This run uses the ASAP7 PDK with modified .lib files. The gates' delay, capacitance and power values were changed, so the results differ from those of the original ASAP7. The other PDK files (.lef, .gds, wire RC) are unchanged.

[config.mk]
export PLATFORM = asap7
export DESIGN_NAME = burst_port_scheduler_4
export DESIGN_NICKNAME = d
export VERILOG_FILES = /design/src/rtl/burst_port_scheduler_4_pkg.sv /design/src/rtl/burst_port_scheduler_4_rr_select.sv /design/src/rtl/burst_port_scheduler_4.sv
export SDC_FILE = /design/constraint.sdc
export NUM_CORES = 1
export LEC_CHECK = 0
export BUFFER_PORTS_ARGS = -buffer_cell BUFx4_ASAP7_75t_R
export CORE_MARGIN = 1
export CORE_UTILIZATION = 55
export CORNER = TC
export DETAILED_ROUTE_END_ITERATION = 7
export PLACE_DENSITY = 0.82
export SLEW_MARGIN = 25
export SYNTH_ARGS = -nofsm -noshare
export SYNTH_HDL_FRONTEND = slang
export SYNTH_SLANG_ARGS = --single-unit
export TC_NLDM_LIB_FILES = /design/modified/asap7sc7p5t_AO_RVT_TT_nldm_211120.lib /design/modified/asap7sc7p5t_INVBUF_RVT_TT_nldm_220122.lib /design/modified/asap7sc7p5t_OA_RVT_TT_nldm_211120.lib /design/modified/asap7sc7p5t_SIMPLE_RVT_TT_nldm_211120.lib /design/modified/asap7sc7p5t_SEQ_RVT_TT_nldm_220123.lib
[constraint.sdc]
# times in ps, capacitances in fF
create_clock -name clk -period 1065 [get_ports clk]
set_input_delay 106.5 -clock clk [delete_from_list [all_inputs] [get_ports clk]]
set_output_delay 106.5 -clock clk [all_outputs]
set_load 2 [all_outputs]
[src/rtl/burst_port_scheduler_4_pkg.sv]
// Shared types and helpers for the four-requester burst read-port scheduler.
package burst_port_scheduler_4_pkg;

    localparam int NUM_REQ = 4;

    typedef enum logic [1:0] {
        ST_IDLE  = 2'd0,
        ST_BURST = 2'd1,
        ST_GAP   = 2'd2
    } state_t;

    // Low bit position of slice idx inside a flattened bus of width-sized fields.
    function automatic int slice_lo(input int idx, input int width);
        return idx * width;
    endfunction

endpackage

[src/rtl/burst_port_scheduler_4_rr_select.sv]
// Combinational round-robin picker: first set req bit after the last winner.
module rr_select_4
    import burst_port_scheduler_4_pkg::*;
(
    input  logic [3:0] req,
    input  logic [1:0] last,
    output logic [3:0] winner,
    output logic [1:0] win_idx
);

    logic [1:0] cand [NUM_REQ];
    logic       found;

    // cand[0] is the highest-priority position (last+1), cand[3] wraps back to last.
    for (genvar gi = 0; gi < NUM_REQ; gi++) begin : g_cand
        assign cand[gi] = last + 2'(gi + 1);
    end

    always_comb begin
        winner  = '0;
        win_idx = last;
        found   = 1'b0;
        for (int i = 0; i < NUM_REQ; i++) begin
            if (!found && req[cand[i]]) begin
                found           = 1'b1;
                win_idx         = cand[i];
                winner[cand[i]] = 1'b1;
            end
        end
    end

endmodule

[src/rtl/burst_port_scheduler_4.sv]
// Round-robin owner of one buffer read port; replays each granted burst as an address/enable stream.
module burst_port_scheduler_4
    import burst_port_scheduler_4_pkg::*;
#(
    parameter int ADDR_W = 10,
    parameter int LEN_W  = 6
) (
    input  logic                        clk,
    input  logic                        rst,
    input  logic [3:0]                  req,
    input  logic [NUM_REQ*ADDR_W-1:0]   base_addr,
    input  logic [NUM_REQ*LEN_W-1:0]    len,
    output logic [3:0]                  grant,
    output logic                        mem_en,
    output logic [ADDR_W-1:0]           mem_addr,
    output logic                        mem_last,
    output logic [3:0]                  done,
    output logic                        busy
);

    logic [ADDR_W-1:0] base_arr [NUM_REQ];
    logic [LEN_W-1:0]  len_arr  [NUM_REQ];

    for (genvar gi = 0; gi < NUM_REQ; gi++) begin : g_unpack
        assign base_arr[gi] = base_addr[slice_lo(gi, ADDR_W) +: ADDR_W];
        assign len_arr[gi]  = len[slice_lo(gi, LEN_W) +: LEN_W];
    end

    logic [3:0] winner;
    logic [1:0] win_idx;

    state_t            state_reg, state_next;
    logic [1:0]        last_reg, last_next;
    logic [LEN_W-1:0]  beat_reg, beat_next;
    logic [LEN_W-1:0]  len_reg, len_next;
    logic [3:0]        owner_reg, owner_next;
    logic [ADDR_W-1:0] addr_reg, addr_next;
    logic [3:0]        grant_reg, grant_next;
    logic              en_reg, en_next;
    logic              final_reg, final_next;
    logic [3:0]        done_reg, done_next;
    logic              busy_reg, busy_next;
    logic [LEN_W-1:0]  beat_inc;

    rr_select_4 u_rr_select (
        .req     (req),
        .last    (last_reg),
        .winner  (winner),
        .win_idx (win_idx)
    );

    assign beat_inc = beat_reg + LEN_W'(1);

    always_comb begin
        state_next = state_reg;
        last_next  = last_reg;
        beat_next  = beat_reg;
        len_next   = len_reg;
        owner_next = owner_reg;
        addr_next  = addr_reg;
        grant_next = grant_reg;
        en_next    = en_reg;
        final_next = final_reg;
        done_next  = '0;

        case (state_reg)
            ST_IDLE: begin
                grant_next = '0;
                en_next    = 1'b0;
                final_next = 1'b0;
                if (req != '0) begin
                    last_next  = win_idx;
                    owner_next = winner;
                    len_next   = len_arr[win_idx];
                    beat_next  = '0;
                    if (len_arr[win_idx] != '0) begin
                        state_next = ST_BURST;
                        addr_next  = base_arr[win_idx];
                        grant_next = winner;
                        en_next    = 1'b1;
                        final_next = (len_arr[win_idx] == LEN_W'(1));
                    end else begin
                        // Empty burst: skip the port entirely and just acknowledge.
                        state_next = ST_GAP;
                        done_next  = winner;
                    end
                end
            end
            ST_BURST: begin
                if (beat_reg == len_reg - LEN_W'(1)) begin
                    state_next = ST_GAP;
                    grant_next = '0;
                    en_next    = 1'b0;
                    final_next = 1'b0;
                    done_next  = owner_reg;
                end else begin
                    beat_next  = beat_inc;
                    addr_next  = addr_reg + ADDR_W'(1);
                    final_next = (beat_inc == len_reg - LEN_W'(1));
                end
            end
            ST_GAP: begin
                state_next = ST_IDLE;
            end
            default: begin
                state_next = ST_IDLE;
                grant_next = '0;
                en_next    = 1'b0;
                final_next = 1'b0;
            end
        endcase

        busy_next = (state_next != ST_IDLE);
    end

    always_ff @(posedge clk) begin
        if (rst) begin
            state_reg <= ST_IDLE;
            last_reg  <= 2'd3;
            beat_reg  <= '0;
            len_reg   <= '0;
            owner_reg <= '0;
            addr_reg  <= '0;
            grant_reg <= '0;
            en_reg    <= 1'b0;
            final_reg <= 1'b0;
            done_reg  <= '0;
            busy_reg  <= 1'b0;
        end else begin
            state_reg <= state_next;
            last_reg  <= last_next;
            beat_reg  <= beat_next;
            len_reg   <= len_next;
            owner_reg <= owner_next;
            addr_reg  <= addr_next;
            grant_reg <= grant_next;
            en_reg    <= en_next;
            final_reg <= final_next;
            done_reg  <= done_next;
            busy_reg  <= busy_next;
        end
    end

    assign grant    = grant_reg;
    assign mem_en   = en_reg;
    assign mem_addr = addr_reg;
    assign mem_last = final_reg;
    assign done     = done_reg;
    assign busy     = busy_reg;

endmodule

[asap7_excerpts/config.mk]
# From asap7/config.mk (excerpt)
# A value set with ?= is a default, which the design's own settings replace.
export DONT_USE_CELLS          = *x1p*_ASAP7* *xp*_ASAP7*
export DONT_USE_CELLS          += SDF* ICG*
export PLACE_DENSITY ?= 0.60
export MIN_ROUTING_LAYER       ?= M2
export MIN_CLK_ROUTING_LAYER   ?= M4
export MAX_ROUTING_LAYER       ?= M7
[asap7_excerpts/tech.lef]
# From asap7/lef/asap7_tech_1x_201209.lef (excerpt)
LAYER M2
  TYPE ROUTING ;
  DIRECTION HORIZONTAL ;
  WIDTH 0.018 ;
  PITCH 0.045 0.036 ;
END M2
LAYER M3
  TYPE ROUTING ;
  DIRECTION VERTICAL ;
  PITCH 0.036 ;
  WIDTH 0.018 ;
END M3
LAYER M4
  TYPE ROUTING ;
  DIRECTION HORIZONTAL ;
  PITCH 0.048 ;
  WIDTH 0.024 ;
END M4
LAYER M5
  TYPE ROUTING ;
  DIRECTION VERTICAL ;
  PITCH 0.048 ;
  WIDTH 0.024 ;
END M5
LAYER M6
  TYPE ROUTING ;
  DIRECTION HORIZONTAL ;
  PITCH 0.064 ;
  WIDTH 0.032 ;
END M6
LAYER M7
  TYPE ROUTING ;
  DIRECTION VERTICAL ;
  PITCH 0.064 ;
  WIDTH 0.032 ;
  TYPE ROUTING ;
  DIRECTION VERTICAL ;
END M7
# From asap7/lef/asap7sc7p5t_28_R_1x_220121a.lef (excerpt)
SITE asap7sc7p5t
  CLASS CORE ;
  SIZE 0.054 BY 0.270 ;
END asap7sc7p5t
[asap7_excerpts/setRC.tcl]
# From asap7/setRC.tcl (excerpt)
# kohm/um and fF/um, for estimates until the routed wires are extracted.
set_layer_rc -layer M2 -resistance 4.62311E-02 -capacitance 1.84542E-01
set_layer_rc -layer M3 -resistance 3.63251E-02 -capacitance 1.53955E-01
set_layer_rc -layer M4 -resistance 2.03083E-02 -capacitance 1.89434E-01
set_layer_rc -layer M5 -resistance 1.93005E-02 -capacitance 1.71593E-01
set_layer_rc -layer M6 -resistance 1.18619E-02 -capacitance 1.76146E-01
set_layer_rc -layer M7 -resistance 1.25311E-02 -capacitance 1.47030E-01
set_wire_rc -signal -resistance 3.23151E-02 -capacitance 1.73323E-01
set_wire_rc -clock -resistance 5.13971E-02 -capacitance 1.44549E-01
[asap7_excerpts/modified/cells.lib]
/* modified .lib (not the original values) */
/* An excerpt, not the whole library; the values are the modified ones that the flow read. It holds,
   for a selection of cell families, the type with the most instances after synthesis of run 1. It
   also covers part of the worst setup path after layout of run 1. Delay tables are given for some
   arcs of that path, cut to the rows and columns near its slews and loads. Of an arc's conditions,
   only those that set its delay on the path are kept. The other tables are samples, cut to their
   first index points. Units and nominal conditions, the same in each file, are given once.
   Everything else is left out. */
/* /design/modified/asap7sc7p5t_AO_RVT_TT_nldm_211120.lib (modified) */
library (asap7sc7p5t_AO_RVT_TT_nldm_211120) {
  delay_model : table_lookup;
  capacitive_load_unit (1,ff);
  leakage_power_unit : "1pW";
  time_unit : "1ps";
  voltage_unit : "1V";
  nom_voltage : 0.7;
  lu_table_template (delay_template_7x7_x1) {
    variable_1 : input_net_transition;
    variable_2 : total_output_net_capacitance;
  }
  power_lut_template (power_template_7x7_x1) {
    variable_1 : input_transition_time;
    variable_2 : total_output_net_capacitance;
  }
  cell (AO21x1_ASAP7_75t_R) {
    area : 0.08748;
    leakage_power () {
      value : 169.866;
    }
    pin (Y) {
      direction : output;
      function : "(A1 * A2) + (B)";
      internal_power () {
        related_pin : "B";
        when : "(!A1 * !A2)";
        rise_power (power_template_7x7_x1) {
          index_1 ("5, 10");
          index_2 ("0.72, 1.44");
          values ( \
            "0.0838898, 0.0872546", \
            "0.080437, 0.0836117" \
          );
        }
      }
    }
    pin (A1) {
      direction : input;
      capacitance : 0.45038;
    }
    pin (A2) {
      direction : input;
      capacitance : 0.461716;
    }
    pin (B) {
      direction : input;
      capacitance : 0.462297;
    }
  }
  cell (AO22x1_ASAP7_75t_R) {
    area : 0.13122;
    pin (Y) {
      direction : output;
      function : "(A1 * A2) + (B1 * B2)";
      timing () {
        related_pin : "B2";
        timing_sense : positive_unate;
        timing_type : combinational;
        when : "(!A1 * A2 * B1)";
        cell_fall (delay_template_7x7_x1) {
          index_1 ("20, 40, 80");
          index_2 ("1.44, 2.88, 5.76");
          values ( \
            "29.8775, 35.1081, 44.4383", \
            "35.4709, 40.7272, 50.0822", \
            "43.8052, 49.2486, 58.8108" \
          );
        }
      }
    }
    pin (A1) {
      direction : input;
      capacitance : 0.302362;
    }
    pin (A2) {
      direction : input;
      capacitance : 0.330947;
    }
    pin (B1) {
      direction : input;
      capacitance : 0.321515;
    }
    pin (B2) {
      direction : input;
      capacitance : 0.342988;
    }
  }
}
/* /design/modified/asap7sc7p5t_INVBUF_RVT_TT_nldm_220122.lib (modified) */
library (asap7sc7p5t_INVBUF_RVT_TT_nldm_211120) {
  lu_table_template (delay_template_7x7_x1) {
    variable_1 : input_net_transition;
    variable_2 : total_output_net_capacitance;
  }
  cell (BUFx2_ASAP7_75t_R) {
    area : 0.0729;
    leakage_power () {
      value : 386.086;
    }
    pin (Y) {
      direction : output;
      function : "A";
      timing () {
        related_pin : "A";
        timing_sense : positive_unate;
        timing_type : combinational;
        cell_rise (delay_template_7x7_x1) {
          index_1 ("5, 10");
          index_2 ("1.44, 2.88, 5.76");
          values ( \
            "17.6533, 21.1095, 27.3377", \
            "19.5063, 22.89, 29.2323" \
          );
        }
      }
    }
    pin (A) {
      direction : input;
      capacitance : 0.480851;
    }
  }
  cell (INVx1_ASAP7_75t_R) {
    area : 0.04374;
    leakage_power () {
      value : 140.687;
    }
    pin (Y) {
      direction : output;
      function : "!A";
      timing () {
        related_pin : "A";
        timing_sense : negative_unate;
        timing_type : combinational;
        cell_rise (delay_template_7x7_x1) {
          index_1 ("5, 10");
          index_2 ("0.72, 1.44, 2.88");
          values ( \
            "6.14736, 8.75871, 13.8622", \
            "7.74243, 10.3382, 15.4085" \
          );
        }
      }
    }
    pin (A) {
      direction : input;
      capacitance : 0.446348;
    }
  }
}
/* /design/modified/asap7sc7p5t_OA_RVT_TT_nldm_211120.lib (modified) */
library (asap7sc7p5t_OA_RVT_TT_nldm_211120) {
  lu_table_template (delay_template_7x7_x1) {
    variable_1 : input_net_transition;
    variable_2 : total_output_net_capacitance;
  }
  cell (OA211x2_ASAP7_75t_R) {
    area : 0.11664;
    leakage_power () {
      value : 397.699;
    }
    pin (Y) {
      direction : output;
      function : "(A1 * B * C) + (A2 * B * C)";
    }
    pin (A1) {
      direction : input;
      capacitance : 0.341664;
    }
    pin (A2) {
      direction : input;
      capacitance : 0.361836;
    }
    pin (B) {
      direction : input;
      capacitance : 0.275668;
    }
    pin (C) {
      direction : input;
      capacitance : 0.283118;
    }
  }
  cell (OAI22x1_ASAP7_75t_R) {
    area : 0.1458;
    pin (Y) {
      direction : output;
      function : "(!A1 * !A2) + (!B1 * !B2)";
      timing () {
        related_pin : "B1";
        timing_sense : negative_unate;
        timing_type : combinational;
        when : "(A1 * !A2 * !B2)";
        cell_fall (delay_template_7x7_x1) {
          index_1 ("5, 10, 20");
          index_2 ("1.44, 2.88, 5.76, 11.52");
          values ( \
            "17.8175, 24.1417, 36.6995, 61.732", \
            "19.7572, 26.1108, 38.6986, 63.6798", \
            "23.4136, 29.8645, 42.4598, 67.5223" \
          );
        }
      }
    }
    pin (A1) {
      direction : input;
      capacitance : 0.749189;
    }
    pin (A2) {
      direction : input;
      capacitance : 0.84574;
    }
    pin (B1) {
      direction : input;
      capacitance : 0.685124;
    }
    pin (B2) {
      direction : input;
      capacitance : 0.785253;
    }
  }
}
/* /design/modified/asap7sc7p5t_SIMPLE_RVT_TT_nldm_211120.lib (modified) */
library (asap7sc7p5t_SIMPLE_RVT_TT_nldm_211120) {
  lu_table_template (delay_template_7x7_x1) {
    variable_1 : input_net_transition;
    variable_2 : total_output_net_capacitance;
  }
  power_lut_template (power_template_7x7_x1) {
    variable_1 : input_transition_time;
    variable_2 : total_output_net_capacitance;
  }
  cell (AND3x1_ASAP7_75t_R) {
    area : 0.08748;
    leakage_power () {
      value : 221.672;
    }
    pin (Y) {
      direction : output;
      function : "(A * B * C)";
      timing () {
        related_pin : "A";
        timing_sense : positive_unate;
        timing_type : combinational;
        cell_rise (delay_template_7x7_x1) {
          index_1 ("5, 10");
          index_2 ("0.72, 1.44");
          values ( \
            "25.1887, 29.5384", \
            "26.6789, 31.083" \
          );
        }
      }
      internal_power () {
        related_pin : "C";
        rise_power (power_template_7x7_x1) {
          index_1 ("5, 10, 20");
          index_2 ("0.72, 1.44");
          values ( \
            "0.106726, 0.111382", \
            "0.103217, 0.107659", \
            "0.0980426, 0.102073" \
          );
        }
      }
    }
    pin (A) {
      direction : input;
      capacitance : 0.483599;
    }
    pin (B) {
      direction : input;
      capacitance : 0.453472;
    }
    pin (C) {
      direction : input;
      capacitance : 0.452878;
    }
  }
  cell (NAND2x1_ASAP7_75t_R) {
    area : 0.08748;
    leakage_power () {
      value : 216.228;
    }
    pin (Y) {
      direction : output;
      function : "(!A) + (!B)";
      timing () {
        related_pin : "A";
        timing_sense : negative_unate;
        timing_type : combinational;
        cell_rise (delay_template_7x7_x1) {
          index_1 ("20, 40, 80");
          index_2 ("1.44, 2.88");
          values ( \
            "19.8798, 26.0634", \
            "26.8395, 34.0739", \
            "36.9383, 46.5892" \
          );
        }
      }
    }
    pin (A) {
      direction : input;
      capacitance : 0.891165;
    }
    pin (B) {
      direction : input;
      capacitance : 0.891298;
    }
  }
  cell (NOR2x1_ASAP7_75t_R) {
    area : 0.08748;
    leakage_power () {
      value : 121.453;
    }
    pin (Y) {
      direction : output;
      function : "(!A * !B)";
      timing () {
        related_pin : "A";
        timing_sense : negative_unate;
        timing_type : combinational;
        cell_rise (delay_template_7x7_x1) {
          index_1 ("5, 10, 20");
          index_2 ("0.72, 1.44, 2.88");
          values ( \
            "8.83134, 11.501, 16.7604", \
            "10.2621, 12.9529, 18.2395", \
            "12.5337, 15.5278, 20.8429" \
          );
        }
      }
    }
    pin (A) {
      direction : input;
      capacitance : 0.811102;
    }
    pin (B) {
      direction : input;
      capacitance : 0.823916;
    }
  }
  cell (OR3x1_ASAP7_75t_R) {
    area : 0.08748;
    leakage_power () {
      value : 224.245;
    }
    pin (Y) {
      direction : output;
      function : "(A) + (B) + (C)";
      timing () {
        related_pin : "C";
        timing_sense : positive_unate;
        timing_type : combinational;
        cell_fall (delay_template_7x7_x1) {
          index_1 ("10, 20");
          index_2 ("5.76, 11.52, 23.04");
          values ( \
            "78.7024, 109.51, 169.818", \
            "82.0712, 112.879, 173.172" \
          );
        }
      }
    }
    pin (A) {
      direction : input;
      capacitance : 0.556018;
    }
    pin (B) {
      direction : input;
      capacitance : 0.519878;
    }
    pin (C) {
      direction : input;
      capacitance : 0.520147;
    }
  }
  cell (XNOR2x2_ASAP7_75t_R) {
    area : 0.16038;
    leakage_power () {
      value : 423.401;
    }
    pin (Y) {
      direction : output;
      function : "(A * B) + (!A * !B)";
      timing () {
        related_pin : "A";
        timing_sense : positive_unate;
        timing_type : combinational;
        when : "B";
        cell_rise (delay_template_7x7_x1) {
          index_1 ("5, 10");
          index_2 ("1.44, 2.88");
          values ( \
            "24.3551, 28.4654", \
            "25.6392, 29.7489" \
          );
        }
      }
    }
    pin (A) {
      direction : input;
      capacitance : 0.826757;
    }
    pin (B) {
      direction : input;
      capacitance : 0.799296;
    }
  }
}
/* /design/modified/asap7sc7p5t_SEQ_RVT_TT_nldm_220123.lib (modified) */
library (asap7sc7p5t_SEQ_RVT_TT_nldm_220123) {
  lu_table_template (delay_template_7x7) {
    variable_1 : input_net_transition;
    variable_2 : total_output_net_capacitance;
  }
  power_lut_template (passive_power_template_7x1) {
    variable_1 : input_transition_time;
  }
  cell (DFFHQNx1_ASAP7_75t_R) {
    area : 0.2916;
    leakage_power () {
      value : 535.287;
    }
    pin (QN) {
      direction : output;
      function : "IQN";
      timing () {
        related_pin : "CLK";
        timing_sense : non_unate;
        timing_type : rising_edge;
        cell_fall (delay_template_7x7) {
          index_1 ("20, 40, 80");
          index_2 ("2.88, 5.76, 11.52");
          values ( \
            "65.8729, 78.6756, 99.9283", \
            "71.6696, 84.4744, 105.743", \
            "79.6429, 92.4556, 113.715" \
          );
        }
      }
    }
    pin (CLK) {
      direction : input;
      capacitance : 0.34181;
      internal_power () {
        when : "(!D * !QN)";
        fall_power (passive_power_template_7x1) {
          index_1 ("5, 10, 20");
          values ( \
            "0.556622, 0.553293, 0.547571" \
          );
        }
      }
    }
    pin (D) {
      direction : input;
      capacitance : 0.402352;
    }
    ff (IQN,IQNN) {
      clocked_on : "CLK";
      next_state : "!D";
    }
  }
}
The following results are with the modified .lib, not the original.
Word level (Yosys, flattened, before mapping)
Cells that the tools add are included.
{ "totals": {"inputBits": 70, "word_cells": 119, "output_inout_bits": 21, "reg_bits": 41} }
{ "classes": {"n_eq_ne": 9, "reduce_logical": 19, "add_sub_neg": 6, "muxes": 60, "bitwise_logic": 5, "n_lt_le_gt_ge": 9} }
{ "ops": {"columns": ["cell", "n"], "rows": [
  ["$mux W10", 5],
  ["$mux W4", 10],
  ["$mux W6", 4],
  ["$bmux W10 S2", 1],
  ["$pmux W10 S2", 1],
  ["$mux W1", 17],
  ["$mux W2", 7],
  ["$bmux W6 S2", 1],
  ["$eq A6 B6 Y1", 2],
  ["$lt A2 B3 Y1 const B", 4],
  ["$or A4 B4 Y4", 3],
  ["$pmux W4 S3", 1],
  ["$pmux W6 S2", 1],
  ["$add A10 B1 Y10 const B", 1],
  ["$bmux W1 S2", 4],
  ["$demux W1 S2", 4],
  ["$ge A2 B1 Y1 const B", 4],
  ["$ne A2 B2 Y1 const B", 4],
  ["$pmux W4 S2", 1],
  ["$logic_and A1 B1 Y1", 7],
  ["$add A6 B1 Y6 const B", 1],
  ["$eq A6 B1 Y1 const B", 1],
  ["$pmux W1 S3", 2],
  ["$reduce_bool A6 Y1", 1],
  ["16 further kinds", 21]
]} }

Depth between registers and ports, before layout
Gate-level depths: netlist of run 1.
{ "logic_depth": {"ltp_word": 22, "depth_mapped": 11, "mapped_depth_nobuf": 8} }

By module
From an unflattened synthesis of run 1, not the netlist that was laid out.
{ "unflattened": {"hier_cells": 449, "hier_area_um2": 48.522} }
{ "by_module_without_submodules": {"columns": ["module", "n_inst", "area_each_um2", "seq_area_each_um2", "cells_each"], "rows": [
  ["burst_port_scheduler_4", 1, 45.358, 11.956, 416],
  ["rr_select_4", 1, 3.164, 0.000, 33]
]} }

Worst setup path before layout of run 1
OpenSTA, ideal clock, no wires.
{ "synth_timing": {"kind": "input-to-reg", "startpoint": "input port req[3]", "endpoint": "register addr_reg[2] (netlist: mem_addr[2])", "path_buffers": 1, "arrival_ps": 480.3, "setup_slack_ps": 579.3, "setup_time_ps": 5.3, "stages": 9, "required_ps": 1059.7, "path_cell_list": "OR2x2 > AND3x2 > OA21x2 > OR4x1 > AO22x1 > OR3x1 > AO221x1 > OA211x2 > BUFx2"} }
{ "synth_between": {"elab_chain_cells": 19, "elab_cells_between_ends": 36, "classes_between": "eq/ne: 2; mux: 24; bitwise: 1; reduce/logical: 9"} }
{ "synth_rtl": {"columns": ["element", "line", "text"], "rows": [
  ["start, declared", "burst_port_scheduler_4.sv:10", "input logic [3:0] req,"],
  ["$bmux W1 S2", "burst_port_scheduler_4_rr_select.sv:24", "if (!found && req[cand[i]]) begin"],
  ["$mux W1 (implied by the code)", "burst_port_scheduler_4_rr_select.sv:24", null],
  ["$mux W1", "burst_port_scheduler_4_rr_select.sv:24", null],
  ["$logic_not A1 Y1", "burst_port_scheduler_4_rr_select.sv:24", null],
  ["$logic_and A1 B1 Y1", "burst_port_scheduler_4_rr_select.sv:24", null],
  ["$mux W1", "burst_port_scheduler_4_rr_select.sv:24", null],
  ["$logic_not A1 Y1", "burst_port_scheduler_4_rr_select.sv:24", null],
  ["$logic_and A1 B1 Y1", "burst_port_scheduler_4_rr_select.sv:24", null],
  ["(+2 left out)", null, null],
  ["$logic_and A1 B1 Y1", "burst_port_scheduler_4_rr_select.sv:24", null],
  ["$mux W2", "burst_port_scheduler_4_rr_select.sv:24", null],
  ["$not A2 Y3 (implied by the code)", "burst_port_scheduler_4.sv:76, burst_port_scheduler_4.sv:78", null],
  ["$bmux W6 S2 / $bmux W10 S2 (equally long branches)", "burst_port_scheduler_4.sv:76, burst_port_scheduler_4.sv:78", null],
  ["$mux W6 (implied by the code) / $mux W10 (equally long branches) (2 in a row)", "burst_port_scheduler_4.sv:76, burst_port_scheduler_4.sv:78", null],
  ["$reduce_bool A6 Y1 / $mux W10 (equally long branches)", "burst_port_scheduler_4.sv:76", "if (len_arr[win_idx] != '0) begin"],
  ["$ne A2 B2 Y1 (no line) / $mux W10 (equally long branches)", null, null],
  ["$reduce_and A4 Y1 (no line) / $pmux W10 S2 (equally long branches)", null, null],
  ["end signal, assigned", "burst_port_scheduler_4.sv:135", "addr_reg <= addr_next;"],
  ["end, declared", "burst_port_scheduler_4.sv:37", "logic [ADDR_W-1:0] addr_reg, addr_next;"]
]} }
Several ways; a longest one is shown, not always the timed one. The select of a mux whose other input is x is not followed.
A chain may end at the register's enable or synchronous reset.

Worst setup path after layout of run 1
{ "layout_timing": {"startpoint": "register last_reg[0]", "endpoint": "register addr_reg[2] (netlist: mem_addr[2])"} }
{ "layout_between": {"elab_chain_cells": 20, "elab_cells_between_ends": 37, "classes_between": "add/sub: 3; eq/ne: 1; mux: 24; bitwise: 1; reduce/logical: 8"} }
{ "layout_rtl": {"columns": ["element", "line", "text"], "rows": [
  ["start, declared", "burst_port_scheduler_4.sv:33", "logic [1:0] last_reg, last_next;"],
  ["start signal, assigned", "burst_port_scheduler_4.sv:131", "last_reg <= last_next;"],
  ["$add A2 B1 Y2", "burst_port_scheduler_4_rr_select.sv:16", "assign cand[gi] = last + 2'(gi + 1);"],
  ["$bmux W1 S2", "burst_port_scheduler_4_rr_select.sv:24", null],
  ["$mux W1 (implied by the code)", "burst_port_scheduler_4_rr_select.sv:24", null],
  ["$mux W1", "burst_port_scheduler_4_rr_select.sv:24", null],
  ["$logic_not A1 Y1", "burst_port_scheduler_4_rr_select.sv:24", null],
  ["$logic_and A1 B1 Y1", "burst_port_scheduler_4_rr_select.sv:24", null],
  ["$mux W1", "burst_port_scheduler_4_rr_select.sv:24", null],
  ["$logic_not A1 Y1", "burst_port_scheduler_4_rr_select.sv:24", null],
  ["(+3 left out)", null, null],
  ["$logic_and A1 B1 Y1", "burst_port_scheduler_4_rr_select.sv:24", null],
  ["$mux W2 *", "burst_port_scheduler_4_rr_select.sv:24", null],
  ["$not A2 Y3 (implied by the code) *", "burst_port_scheduler_4.sv:76, burst_port_scheduler_4.sv:78", null],
  ["$bmux W6 S2 / $bmux W10 S2 (equally long branches)", "burst_port_scheduler_4.sv:76, burst_port_scheduler_4.sv:78", null],
  ["$mux W6 (implied by the code) / $mux W10 (equally long branches) (2 in a row)", "burst_port_scheduler_4.sv:76, burst_port_scheduler_4.sv:78", null],
  ["$reduce_bool A6 Y1 / $mux W10 (equally long branches)", "burst_port_scheduler_4.sv:76", null],
  ["$ne A2 B2 Y1 (no line) / $mux W10 (equally long branches)", null, null],
  ["$reduce_and A4 Y1 (no line) / $pmux W10 S2 (equally long branches)", null, null]
]} }
Mark *: on every way between the ends. The rest lies on a longest branch, timed or not. The select of a mux whose other input is x is not followed.

Use of the excerpt's cells after synthesis of run 1
{ "synth_cell_usage": {"columns": ["cell_type", "n", "total_area_um2"], "rows": [
  ["AO21x1", 43, 3.762],
  ["DFFHQNx1", 41, 11.956],
  ["AND3x1", 40, 3.499],
  ["INVx1", 40, 1.750],
  ["BUFx2", 35, 2.552],
  ["OR3x1", 24, 2.100],
  ["OA211x2", 22, 2.566],
  ["NOR2x1", 18, 1.575],
  ["NAND2x1", 16, 1.400],
  ["XNOR2x2", 12, 1.925],
  ["OAI22x1", 8, 1.166],
  ["AO22x1", 4, 0.525],
  ["types not in the excerpt (20)", 115, 13.297],
  ["total", 418, 48.070]
]} }

Worst setup path after layout of run 1, arc by arc
With extracted wires. A load is pins plus wire; the timer also models wire resistance, so a delay can differ from the table's value at that load.
{ "layout_launch": {"kind": "reg-to-reg", "launch_clk_at_ps": 51.8} }
{ "layout_path_arcs": {"columns": ["cell_type", "pins", "edge_in_out", "wire_delay_in_ps", "in_slew_ps", "fanout", "output_load_fF", "arc_delay_ps", "t_out_ps"], "rows": [
  ["DFFHQNx1", "CLK -> QN", "rise -> fall", 0.0, 30.9, 11, 8.45, 90.5, 142.3],
  ["NAND2x1", "A -> Y", "fall -> rise", 2.5, 77.5, 3, 2.17, 41.0, 185.8],
  ["OA21x2", "B -> Y", "rise -> rise", 0.3, 43.8, 2, 1.14, 44.5, 230.6],
  ["OAI22x1", "B1 -> Y", "rise -> fall", 0.1, 17.4, 9, 5.59, 40.4, 271.1],
  ["OR4x1", "A -> Y", "fall -> fall", 0.8, 89.1, 3, 1.80, 91.3, 363.2],
  ["AO22x1", "B2 -> Y", "fall -> fall", 0.1, 37.8, 2, 1.58, 35.3, 398.6],
  ["OR3x1", "C -> Y", "fall -> fall", 0.0, 16.3, 14, 9.89, 102.0, 500.6],
  ["AO221x1", "B1 -> Y", "fall -> fall", 1.3, 123.1, 1, 0.53, 46.5, 548.4],
  ["OA211x2", "B -> Y", "fall -> fall", 0.1, 12.5, 1, 0.52, 53.7, 602.1]
]} }
{ "layout_capture": {"arrival_ps": 602.2, "required_ps": 1110.8, "setup_slack_ps": 508.6} }

The following results are with the modified .lib, not the original.
==> results of run 1 <==
cell type report:
class	count	area (um^2)
clock buffer	6	0.539
clock inverter	1	0.0875
fill	497	28.0
inverter	40	1.75
multi-input combinational	301	31.7
sequential	41	12.0
tap	68	1.98
timing repair buffer	90	9.19
worst max-delay path by stage:
stage,start,to,slack [ps],cells past startpoint
2_1_floorplan,req[3],mem_addr[2]$_SDFFE_PP0P_,579,9
3_3_place_gp,req[1],done[2]$_SDFF_PP0_,489,9
3_5_place_dp,req[1],done[2]$_SDFF_PP0_,485,9
4_1_cts,last_reg[0]$_SDFFE_PP1P_,mem_addr[2]$_SDFFE_PP0P_,515,8
5_1_grt,last_reg[0]$_SDFFE_PP1P_,mem_addr[2]$_SDFFE_PP0P_,491,8
6_report,last_reg[0]$_SDFFE_PP1P_,mem_addr[2]$_SDFFE_PP0P_,509,8
stage by stage:
step	setup WS (ps)	utilization (%)	total power, uW	cell area [um^2]
finish	509	67.1	168	57.2
global route	491	67.1	175	57.2
CTS	515	67.1	168	57.2
detailed placement	485	66.4	149	56.6
global placement	489	66.4	149	56.6
floorplan	579	-	132	48.1
cell families (layout without fill, tap and decap cells):
family / count (synthesis) / count (layout) / share of synthesized area [%]
and+or+nand+nor: 145 / 145 / 27.4
buffers and inverters: 76 / 137 / 9.13
DFF: 41 / 41 / 24.9
xor gates and xnor gates: 18 / 18 / 6.04
AOI/OAI and AO/OA: 138 / 138 / 32.6
power by group through the flow:
stage          registers (uW)  logic [uW]  clock network [uW]
2_1_floorplan            60.4        71.7                   0
3_3_place_gp             62.7        85.8                   0
3_5_place_dp             62.7        86.6                   0
4_1_cts                  60.9        86.8                20.7
5_1_grt                  61.5        91.1                22.1
6_report                 61.0        86.8                20.6
layer usage:
| layer | up-vias | part of all wire, % | track usage (%) |
|---|---|---|---|
| M1 | 1617 | - | - |
| M2 | 2111 | 36 | 24.3 |
| M3 | 326 | 46 | 19.6 |
| M4 | 47 | 13 | 3.98 |
| M5 | 0 | 3.9 | 3.10 |
| M6 | 0 | 0 | 0 |
| M7 | - | 0 | 0 |
synthesized netlist by cell type, drive strengths merged:
library cell,count,area [um^2]
AO21,43,3.76
AND3,41,3.60
DFFHQN,41,12.0
INV,40,1.75
BUF,36,2.64
OR3,24,2.10
OA211,22,2.57
OA21,21,2.14
AND2,18,1.57
NOR2,18,1.57
NAND2,16,1.40
AO221,15,2.19
XNOR2,13,2.10
OR2,11,0.962
OR4,10,1.02
AOI21,8,0.933
OAI22,8,1.17
XOR2,5,0.802
AO22,4,0.525
AO32,4,0.467
OAI21,4,0.467
AOI211,3,0.525
OA22,3,0.437
AND4,2,0.204
AND5,2,0.233
NAND3,2,0.321
OA222,2,0.350
AOI22,1,0.146
NOR3,1,0.160
worst max-delay path: stages, from the launching register on:
cell and delay [ps]:
DFFHQNx1 90, NAND2x1 41, OA21x2 44, OAI22x1 40
OR4x1 91, AO22x1 35, OR3x1 102, AO221x1 47
OA211x2 54
==> impl_metrics.env, run 1 <==
export IMPL_pwr_share_clk_pct=12.3
export IMPL_status="completed"
export IMPL_fmax_mhz=1800
export IMPL_fin_setup_tns_ps=0
export IMPL_ff2ff_setup_slack_ps=509
export IMPL_dpl_cell_count=540
export IMPL_reg2reg_from="last_reg[0]$_SDFFE_PP1P_"
export IMPL_pin_count=91
export IMPL_routed_wl_m4_um=141
export IMPL_finalSetupViolCount=0
export IMPL_grt_pass1_wl_um=1750
export IMPL_grt_max_degree=28
export IMPL_period_share_pct=52.2
export IMPL_drtPass1Iterations=4
export IMPL_p_per_area_mw_per_mm2=2940
export IMPL_power_leakage_uw=0.115
export IMPL_cts_sinks=41
export IMPL_tightestPinTransition_ps=168
export IMPL_synth_cell_type_count=32
export IMPL_clk_pin_slew_ps=31
export IMPL_synth_seq_cells=41
export IMPL_power_internal_uw=114
export IMPL_cts_inserted_buffers=5
export IMPL_largest_register_ff_count=10
export IMPL_die_y_um=11.3
export IMPL_end_kind="flip-flop"
export IMPL_min_delay_start="beat_reg[5]$_SDFFE_PP0P_"
export IMPL_critPathKind="reg2reg"
export IMPL_start_kind="flip-flop"
export IMPL_gp_congestion=0.554
export IMPL_hold_viol_final=0
export IMPL_hold_depth=2
export IMPL_rsz0062_at_grt="no"
export IMPL_grt_pass1_vias=3789
export IMPL_wirelength_um=1070
export IMPL_drv_cap=0
export IMPL_min_to="beat_reg[5]$_SDFFE_PP0P_"
export IMPL_ir_worst_vdd_uv=803
export IMPL_via_per_inst=7.50
export IMPL_avgSynthCellArea_um2=0.115
export IMPL_r2r_end="mem_addr[2]$_SDFFE_PP0P_"
export IMPL_layout_drive_gt1_share_pct=40.1
export IMPL_yosysWarnings=1
export IMPL_swShare_pct=32.4
export IMPL_core_area_um2=85.3
export IMPL_port_buffers=90
export IMPL_clk_path_buf_depth=2
export IMPL_fin_hold_ws_ps=69.9
export IMPL_fin_crit_ps=556
export IMPL_relSlewSlack_pct=47.5
export IMPL_synth_area_um2=48.1
export IMPL_ctsHoldBuffers=0
export IMPL_dp_hpwl_um=840
export IMPL_gr_total_overflow=0
export IMPL_combPwrFrac_pct=51.5
export IMPL_cts_resized_gates=0
export IMPL_crit_required_ps=1111
export IMPL_routedWlPerCell_um=1.96
export IMPL_cts_setup_buffers=0
export IMPL_start_util_pct=56.4
export IMPL_crit_arrival_ps=602
export IMPL_final_common_cell="BUFx4"
export IMPL_seqPwrFrac_pct=36.2
export IMPL_seq_area_frac_synth_pct=24.9
export IMPL_antenna_left=0
export IMPL_drv_slew=0
export IMPL_postSynthCellCount=418
export IMPL_hp_class="reg2reg"
export IMPL_critical_path_max_fanout=14
export IMPL_area_growth_pct=19.0
export IMPL_clk_latency_ps=53
export IMPL_skew_ps=5.47
export IMPL_dr_wl_m3_um=498
export IMPL_dr_total_vias=4101
export IMPL_root_buffer="BUFx2"
export IMPL_rr_worst_depth=8
export IMPL_synth_fp_nets=488
export IMPL_drc_errors=0
export IMPL_final_cell_count_no_fill=547
export IMPL_die_w_um=11.3
export IMPL_initialDrtViolationCount=83
export IMPL_antennaDiodeCount=0
export IMPL_cts_max_level=2
export IMPL_die_area_um2=129
export IMPL_nets=549
export IMPL_p_sw_uw=54.7
export IMPL_fp_row_count=34
export IMPL_cts_tree="built"
export IMPL_groute_usage_overall_pct=10.4
export IMPL_drt_m2_wl_um=391
export IMPL_layout_common_cells="BUFx4, AO21x1, DFFHQNx1"
(Power assumes the default switching activity.)
==> inputs of run 2 (changes only) <==
clock period = 560 ps   (was 1065 ps; I/O delays follow)
The following results are with the modified .lib, not the original.
==> impl_metrics.env, run 2 (synthesized netlist as in run 1, its figures left out) <==
export IMPL_drv_cap=0
export IMPL_final_cell_count_no_fill=553
export IMPL_period_share_pct=87.1
export IMPL_hp_class="in2reg"
export IMPL_fin_crit_ps=488
export IMPL_largest_register_ff_count=10
export IMPL_nets=554
export IMPL_fin_setup_tns_ps=0
export IMPL_area_growth_pct=20.3
export IMPL_p_per_area_mw_per_mm2=5670
export IMPL_core_area_um2=85.3
export IMPL_fin_hold_ws_ps=36.6
export IMPL_dr_total_vias=4049
export IMPL_end_kind="flip-flop"
export IMPL_critical_path_max_fanout=17
export IMPL_grt_pass1_wl_um=1710
export IMPL_start_util_pct=56.4
export IMPL_fillers=479
export IMPL_clk_path_buf_depth=2
export IMPL_antennaDiodeCount=0
export IMPL_grt_max_degree=26
export IMPL_drt_m2_wl_um=391
export IMPL_pin_count=91
export IMPL_cts_inserted_buffers=5
export IMPL_root_buffer="BUFx2"
export IMPL_tightestPinTransition_ps=172
export IMPL_final_common_cell="BUFx4"
export IMPL_drc_errors=0
export IMPL_power_uw=328
export IMPL_initialDrtViolationCount=87
export IMPL_layout_common_cells="BUFx4, AO21x1, DFFHQNx1"
export IMPL_drv_slew=0
export IMPL_routed_wl_m4_um=129
export IMPL_crit_required_ps=607
export IMPL_drtPass1Iterations=6
export IMPL_power_leakage_uw=0.118
export IMPL_relSlewSlack_pct=46.3
export IMPL_via_per_inst=7.32
export IMPL_clk_pin_slew_ps=32
export IMPL_cts_sinks=41
export IMPL_gr_total_overflow=0
export IMPL_crit_arrival_ps=535
export IMPL_hold_viol_final=0
export IMPL_cts_max_level=2
export IMPL_cts_resized_gates=0
export IMPL_dpl_cell_count=545
export IMPL_gp_congestion=0.559
export IMPL_critPathKind="reg2reg"
export IMPL_dr_wl_m3_um=481
export IMPL_die_area_um2=129
export IMPL_layout_drive_gt1_share_pct=40.8
export IMPL_dp_hpwl_um=834
export IMPL_ir_worst_vdd_uv=1660
export IMPL_die_w_um=11.3
export IMPL_cts_setup_buffers=0
export IMPL_pre_cts_slack_ps=50.1
export IMPL_finalSetupViolCount=0
export IMPL_routedWlPerCell_um=1.88
export IMPL_ctsHoldBuffers=0
export IMPL_rsz0062_at_grt="no"
export IMPL_clk_latency_ps=52
export IMPL_status="completed"
export IMPL_cts_tree="built"
export IMPL_fp_row_count=34
export IMPL_groute_usage_overall_pct=10.1
export IMPL_start_kind="flip-flop"
export IMPL_die_y_um=11.3
export IMPL_fmax_mhz=2050
export IMPL_skew_ps=4.77
export IMPL_grt_pass1_vias=3730
export IMPL_antenna_left=0
export IMPL_wirelength_um=1040
export IMPL_finalWorstSetupSlack_ps=72.4
export IMPL_port_buffers=90
==> run 2: cell types whose count changed in the layout (fill, tap and decap cells not counted), sizes merged <==
| cell | change |
|---|---|
| BUF | +6 |
==> run 2: path summary, 6_finish.rpt <==
kind	startpoint	to	slack (ps)	cells after the start
worst min register to register	beat_reg[5]$_SDFFE_PP0P_	beat_reg[5]$_SDFFE_PP0P_	70	2
worst max register to register	last_reg[0]$_SDFFE_PP1P_	mem_addr[1]$_SDFFE_PP0P_	72	9
worst min-delay path	rst	beat_reg[4]$_SDFFE_PP0P_	37	2
worst max-delay path	last_reg[0]$_SDFFE_PP1P_	mem_addr[1]$_SDFFE_PP0P_	72	9
==> run 2: area by class of cell <==
| type | instances | area (um^2) | share of cell area (%) |
|---|---|---|---|
| multi-input combinational | 301 | 31.7 | 54.9 |
| sequential | 41 | 12.0 | 20.7 |
| timing repair buffer | 95 | 9.62 | 16.6 |
| tap | 68 | 1.98 | 3.43 |
| inverter | 40 | 1.75 | 3.03 |
| clock buffer | 7 | 0.685 | 1.19 |
| clock inverter | 1 | 0.102 | 0.177 |
==> run 2: routing by layer <==
metal / track usage (%) / part of all wire (%)
M2: 23.5 / 38
M3: 19.0 / 46
M4: 4.08 / 12
M5: 3.03 / 3.6
M6: 0 / 0
M7: 0 / 0
==> run 2: critical path, stage by stage, from the launching register on <==
cell      delay [ps]
DFFHQNx1          64
BUFx3             33
AO221x1           60
AND3x1            36
OR4x1             69
AO22x1            35
OR3x1             81
BUFx3             41
AND3x1            20
OR3x1             41
==> run 2: stage by stage <==
stage / util [%] / area [um^2]
after detailed placement: 66.9 / 57.0
final: 67.8 / 57.8
after global routing: 67.8 / 57.8
after global placement: 66.9 / 57.0
after floorplan: - / 48.1
after CTS: 67.8 / 57.8
==> run 2: where the power goes <==
part | total (uW) | switching (uW) | leakage, uW | internal (uW)
registers | 114 | 12.4 | 0.0214 | 102
clock network | 45.5 | 23.5 | 0.00257 | 22.1
logic | 168 | 68.9 | 0.0939 | 98.8
total | 328 | 105 | 0.118 | 223
==> inputs of run 3 (changes only) <==
SYNTH_HIERARCHICAL = 1   (was unset)
SYNTH_MINIMUM_KEEP_SIZE = 0   (was unset)
The following results are with the modified .lib, not the original.
==> impl_metrics.env, run 3 <==
export IMPL_grt_max_degree=54
export IMPL_clk_latency_ps=54
export IMPL_crit_arrival_ps=572
export IMPL_netlist_area_leader_share_pct=24.6
export IMPL_min_delay_start="rst"
export IMPL_layout_common_cells="BUFx4, INVx1, OA211x2"
export IMPL_drv_slew=0
export IMPL_hp_class="in2reg"
export IMPL_synth_cell_type_count=33
export IMPL_reg2reg_from="last_reg[1]$_SDFFE_PP1P_"
export IMPL_antenna_left=0
export IMPL_port_buffers=90
export IMPL_cts_max_level=2
export IMPL_via_per_inst=6.92
export IMPL_dr_wl_m3_um=469
export IMPL_end_kind="flip-flop"
export IMPL_p_per_area_mw_per_mm2=5390
export IMPL_cts_setup_buffers=0
export IMPL_die_y_um=11.4
export IMPL_clk_pin_slew_ps=35
export IMPL_nets=572
export IMPL_seqCellArea_um2=12.0
export IMPL_fp_row_count=34
export IMPL_gr_total_overflow=0
export IMPL_cp_num_buf_inv=3
export IMPL_r2r_end="mem_addr[7]$_SDFFE_PP0P_"
export IMPL_cts_sinks=41
export IMPL_drv_cap=0
export IMPL_cts_inserted_buffers=5
export IMPL_finalSetupViolCount=0
export IMPL_core_area_um2=85.8
export IMPL_root_buffer="BUFx2"
export IMPL_ys_async_sr_fraction_pct=0
export IMPL_postSynthCellCount=449
export IMPL_routed_wl_m4_um=139
export IMPL_routedWlPerCell_um=1.76
export IMPL_placed_area_um2=56.4
export IMPL_min_to="beat_reg[0]$_SDFFE_PP0P_"
export IMPL_ff2ff_setup_slack_ps=27
export IMPL_grt_pass1_wl_um=1650
export IMPL_rsz0062_at_grt="no"
export IMPL_worstPathCellList="INVx1 > INVx2 > AO22x1 > AO32x1 > AO21x1 > BUFx6f > NAND2x1 > OA211x2 > OR2x2 > AND4x1 > AO21x1 > AND3x1 > OA211x2"
export IMPL_synth_area_top_cells="DFFHQNx1, OA211x2, INVx1, NAND2x1, BUFx2"
export IMPL_drtPass1Iterations=2
export IMPL_largest_register_ff_count=10
export IMPL_synth_fp_nets=519
export IMPL_die_area_um2=130
export IMPL_groute_usage_overall_pct=9.78
export IMPL_critPathKind="reg2reg"
export IMPL_drc_errors=0
export IMPL_rr_worst_depth=13
export IMPL_fin_setup_tns_ps=0
export IMPL_ir_worst_vdd_uv=1450
export IMPL_pin_count=91
export IMPL_area_growth_pct=17.7
export IMPL_yosysMostFrequentCell="INVx1"
export IMPL_synthTopCellsByCount="INVx1, BUFx2, OA211x2"
export IMPL_multi_input_area_um2=29.6
export IMPL_power_leakage_uw=0.117
export IMPL_fillers=503
export IMPL_initialDrtViolationCount=86
export IMPL_cts_tree="built"
export IMPL_status="completed"
export IMPL_cp_slowest_cell="DFFHQNx1"
export IMPL_seq_area_frac_synth_pct=24.6
export IMPL_period_share_pct=95.1
export IMPL_start_util_pct=56.6
export IMPL_wirelength_um=1000
export IMPL_tightestPinTransition_ps=181
export IMPL_layout_drive_gt1_share_pct=42.5
export IMPL_dr_total_vias=3951
export IMPL_avgSynthCellArea_um2=0.108
export IMPL_cpPeakStageDelay_ps=61
export IMPL_relSlewSlack_pct=43.5
export IMPL_dp_hpwl_um=787
export IMPL_crit_family="compound AO/OA/AOI/OAI gates"
export IMPL_hold_viol_final=0
export IMPL_synth_area_um2=48.5
export IMPL_grt_pass1_vias=3743
export IMPL_drt_m2_wl_um=354
export IMPL_synth_seq_cells=41
export IMPL_critical_path_max_fanout=53
export IMPL_fin_area_um2=57.1
export IMPL_clk_path_buf_depth=2
export IMPL_die_w_um=11.4
export IMPL_fmax_mhz=1880
export IMPL_final_common_cell="BUFx4"
export IMPL_gp_congestion=0.568
export IMPL_fin_crit_ps=533
export IMPL_skew_ps=4.93
export IMPL_synth_main_ff_cell="DFFHQNx1"
export IMPL_synth_area_leader_cell="DFFHQNx1"
export IMPL_start_kind="flip-flop"
export IMPL_yosysWarnings=33
export IMPL_hold_depth=2
export IMPL_crit_required_ps=600
export IMPL_antennaDiodeCount=0
## run 3: cell families (layout without fill, tap and decap cells)
logic type      count (synthesis)  count (layout)  share of synthesized area, %
simple gates                  142             142                          26.5
compound gates                128             128                          29.8
buf+inv                       124             178                          14.5
flops                          41              41                          24.6
xor+xnor                       13              13                          4.30
fa+ha+maj                       1               1                         0.270
## run 3: worst max-delay path by stage
stage / depth (start not counted) / slack (ps) / from / end
2_1_floorplan: 16 / 63 / last_reg[1]$_SDFFE_PP1P_ / mem_addr[7]$_SDFFE_PP0P_
3_3_place_gp: 12 / 38 / last_reg[1]$_SDFFE_PP1P_ / mem_addr[5]$_SDFFE_PP0P_
3_5_place_dp: 12 / 25 / last_reg[1]$_SDFFE_PP1P_ / mem_addr[5]$_SDFFE_PP0P_
4_1_cts: 12 / 21 / last_reg[1]$_SDFFE_PP1P_ / mem_addr[5]$_SDFFE_PP0P_
5_1_grt: 12 / 3 / last_reg[1]$_SDFFE_PP1P_ / mem_addr[5]$_SDFFE_PP0P_
6_report: 13 / 27 / last_reg[1]$_SDFFE_PP1P_ / mem_addr[7]$_SDFFE_PP0P_
## run 3: layout make-up
type,count,share of cell area (%)
timing repair buffer,94,16.8
multi-input combinational,284,51.9
clock inverter,3,0.460
sequential,41,20.9
inverter,76,5.85
clock buffer,5,0.638
tap,68,3.47
## run 3: repair_timing
item,4_1_cts,5_1_grt
setup endpoints to repair,0,1
hold buffers,0,0
gates resized for setup,0,1
## run 3: power by group
part	internal [uW]	switching [uW]
combinational	92.3	67.5
clock	12.9	25.4
sequential	100	9.43
## run 3: worst register-to-register path: cells and delay by family, from the launching register on
| kind | cells | stage delay (ps) |
|---|---|---|
| buf+inv | 3 | 73 |
| flops | 1 | 61 |
| compound gates | 6 | 222 |
| simple gates | 4 | 162 |
## run 3: layer usage
layer | vias to the layer above | GRT usage, % | part of all wire (%)
M6 | 0 | 0 | 0
M3 | 288 | 19.1 | 47
M2 | 2007 | 20.9 | 35
M5 | 0 | 2.91 | 3.9
M1 | 1616 | - | -
M4 | 40 | 4.92 | 14
M7 | - | 0 | 0
## run 3: per-stage QoR
| stage | hold WS (ps) | cells | setup slack [ps] | utilization (%) | total power [uW] |
|---|---|---|---|---|---|
| global placement | 59.7 | 563 | 37.5 | 65.8 | 270 |
| finish | 33.8 | 571 | 27.5 | 66.6 | 308 |
| CTS | 31.2 | 571 | 20.8 | 66.5 | 307 |
| global route | 29.3 | 571 | 2.82 | 66.6 | 319 |
| floorplan | 65.6 | 449 | 63.3 | - | 246 |
| detailed placement | 60.2 | 563 | 25.2 | 65.8 | 272 |
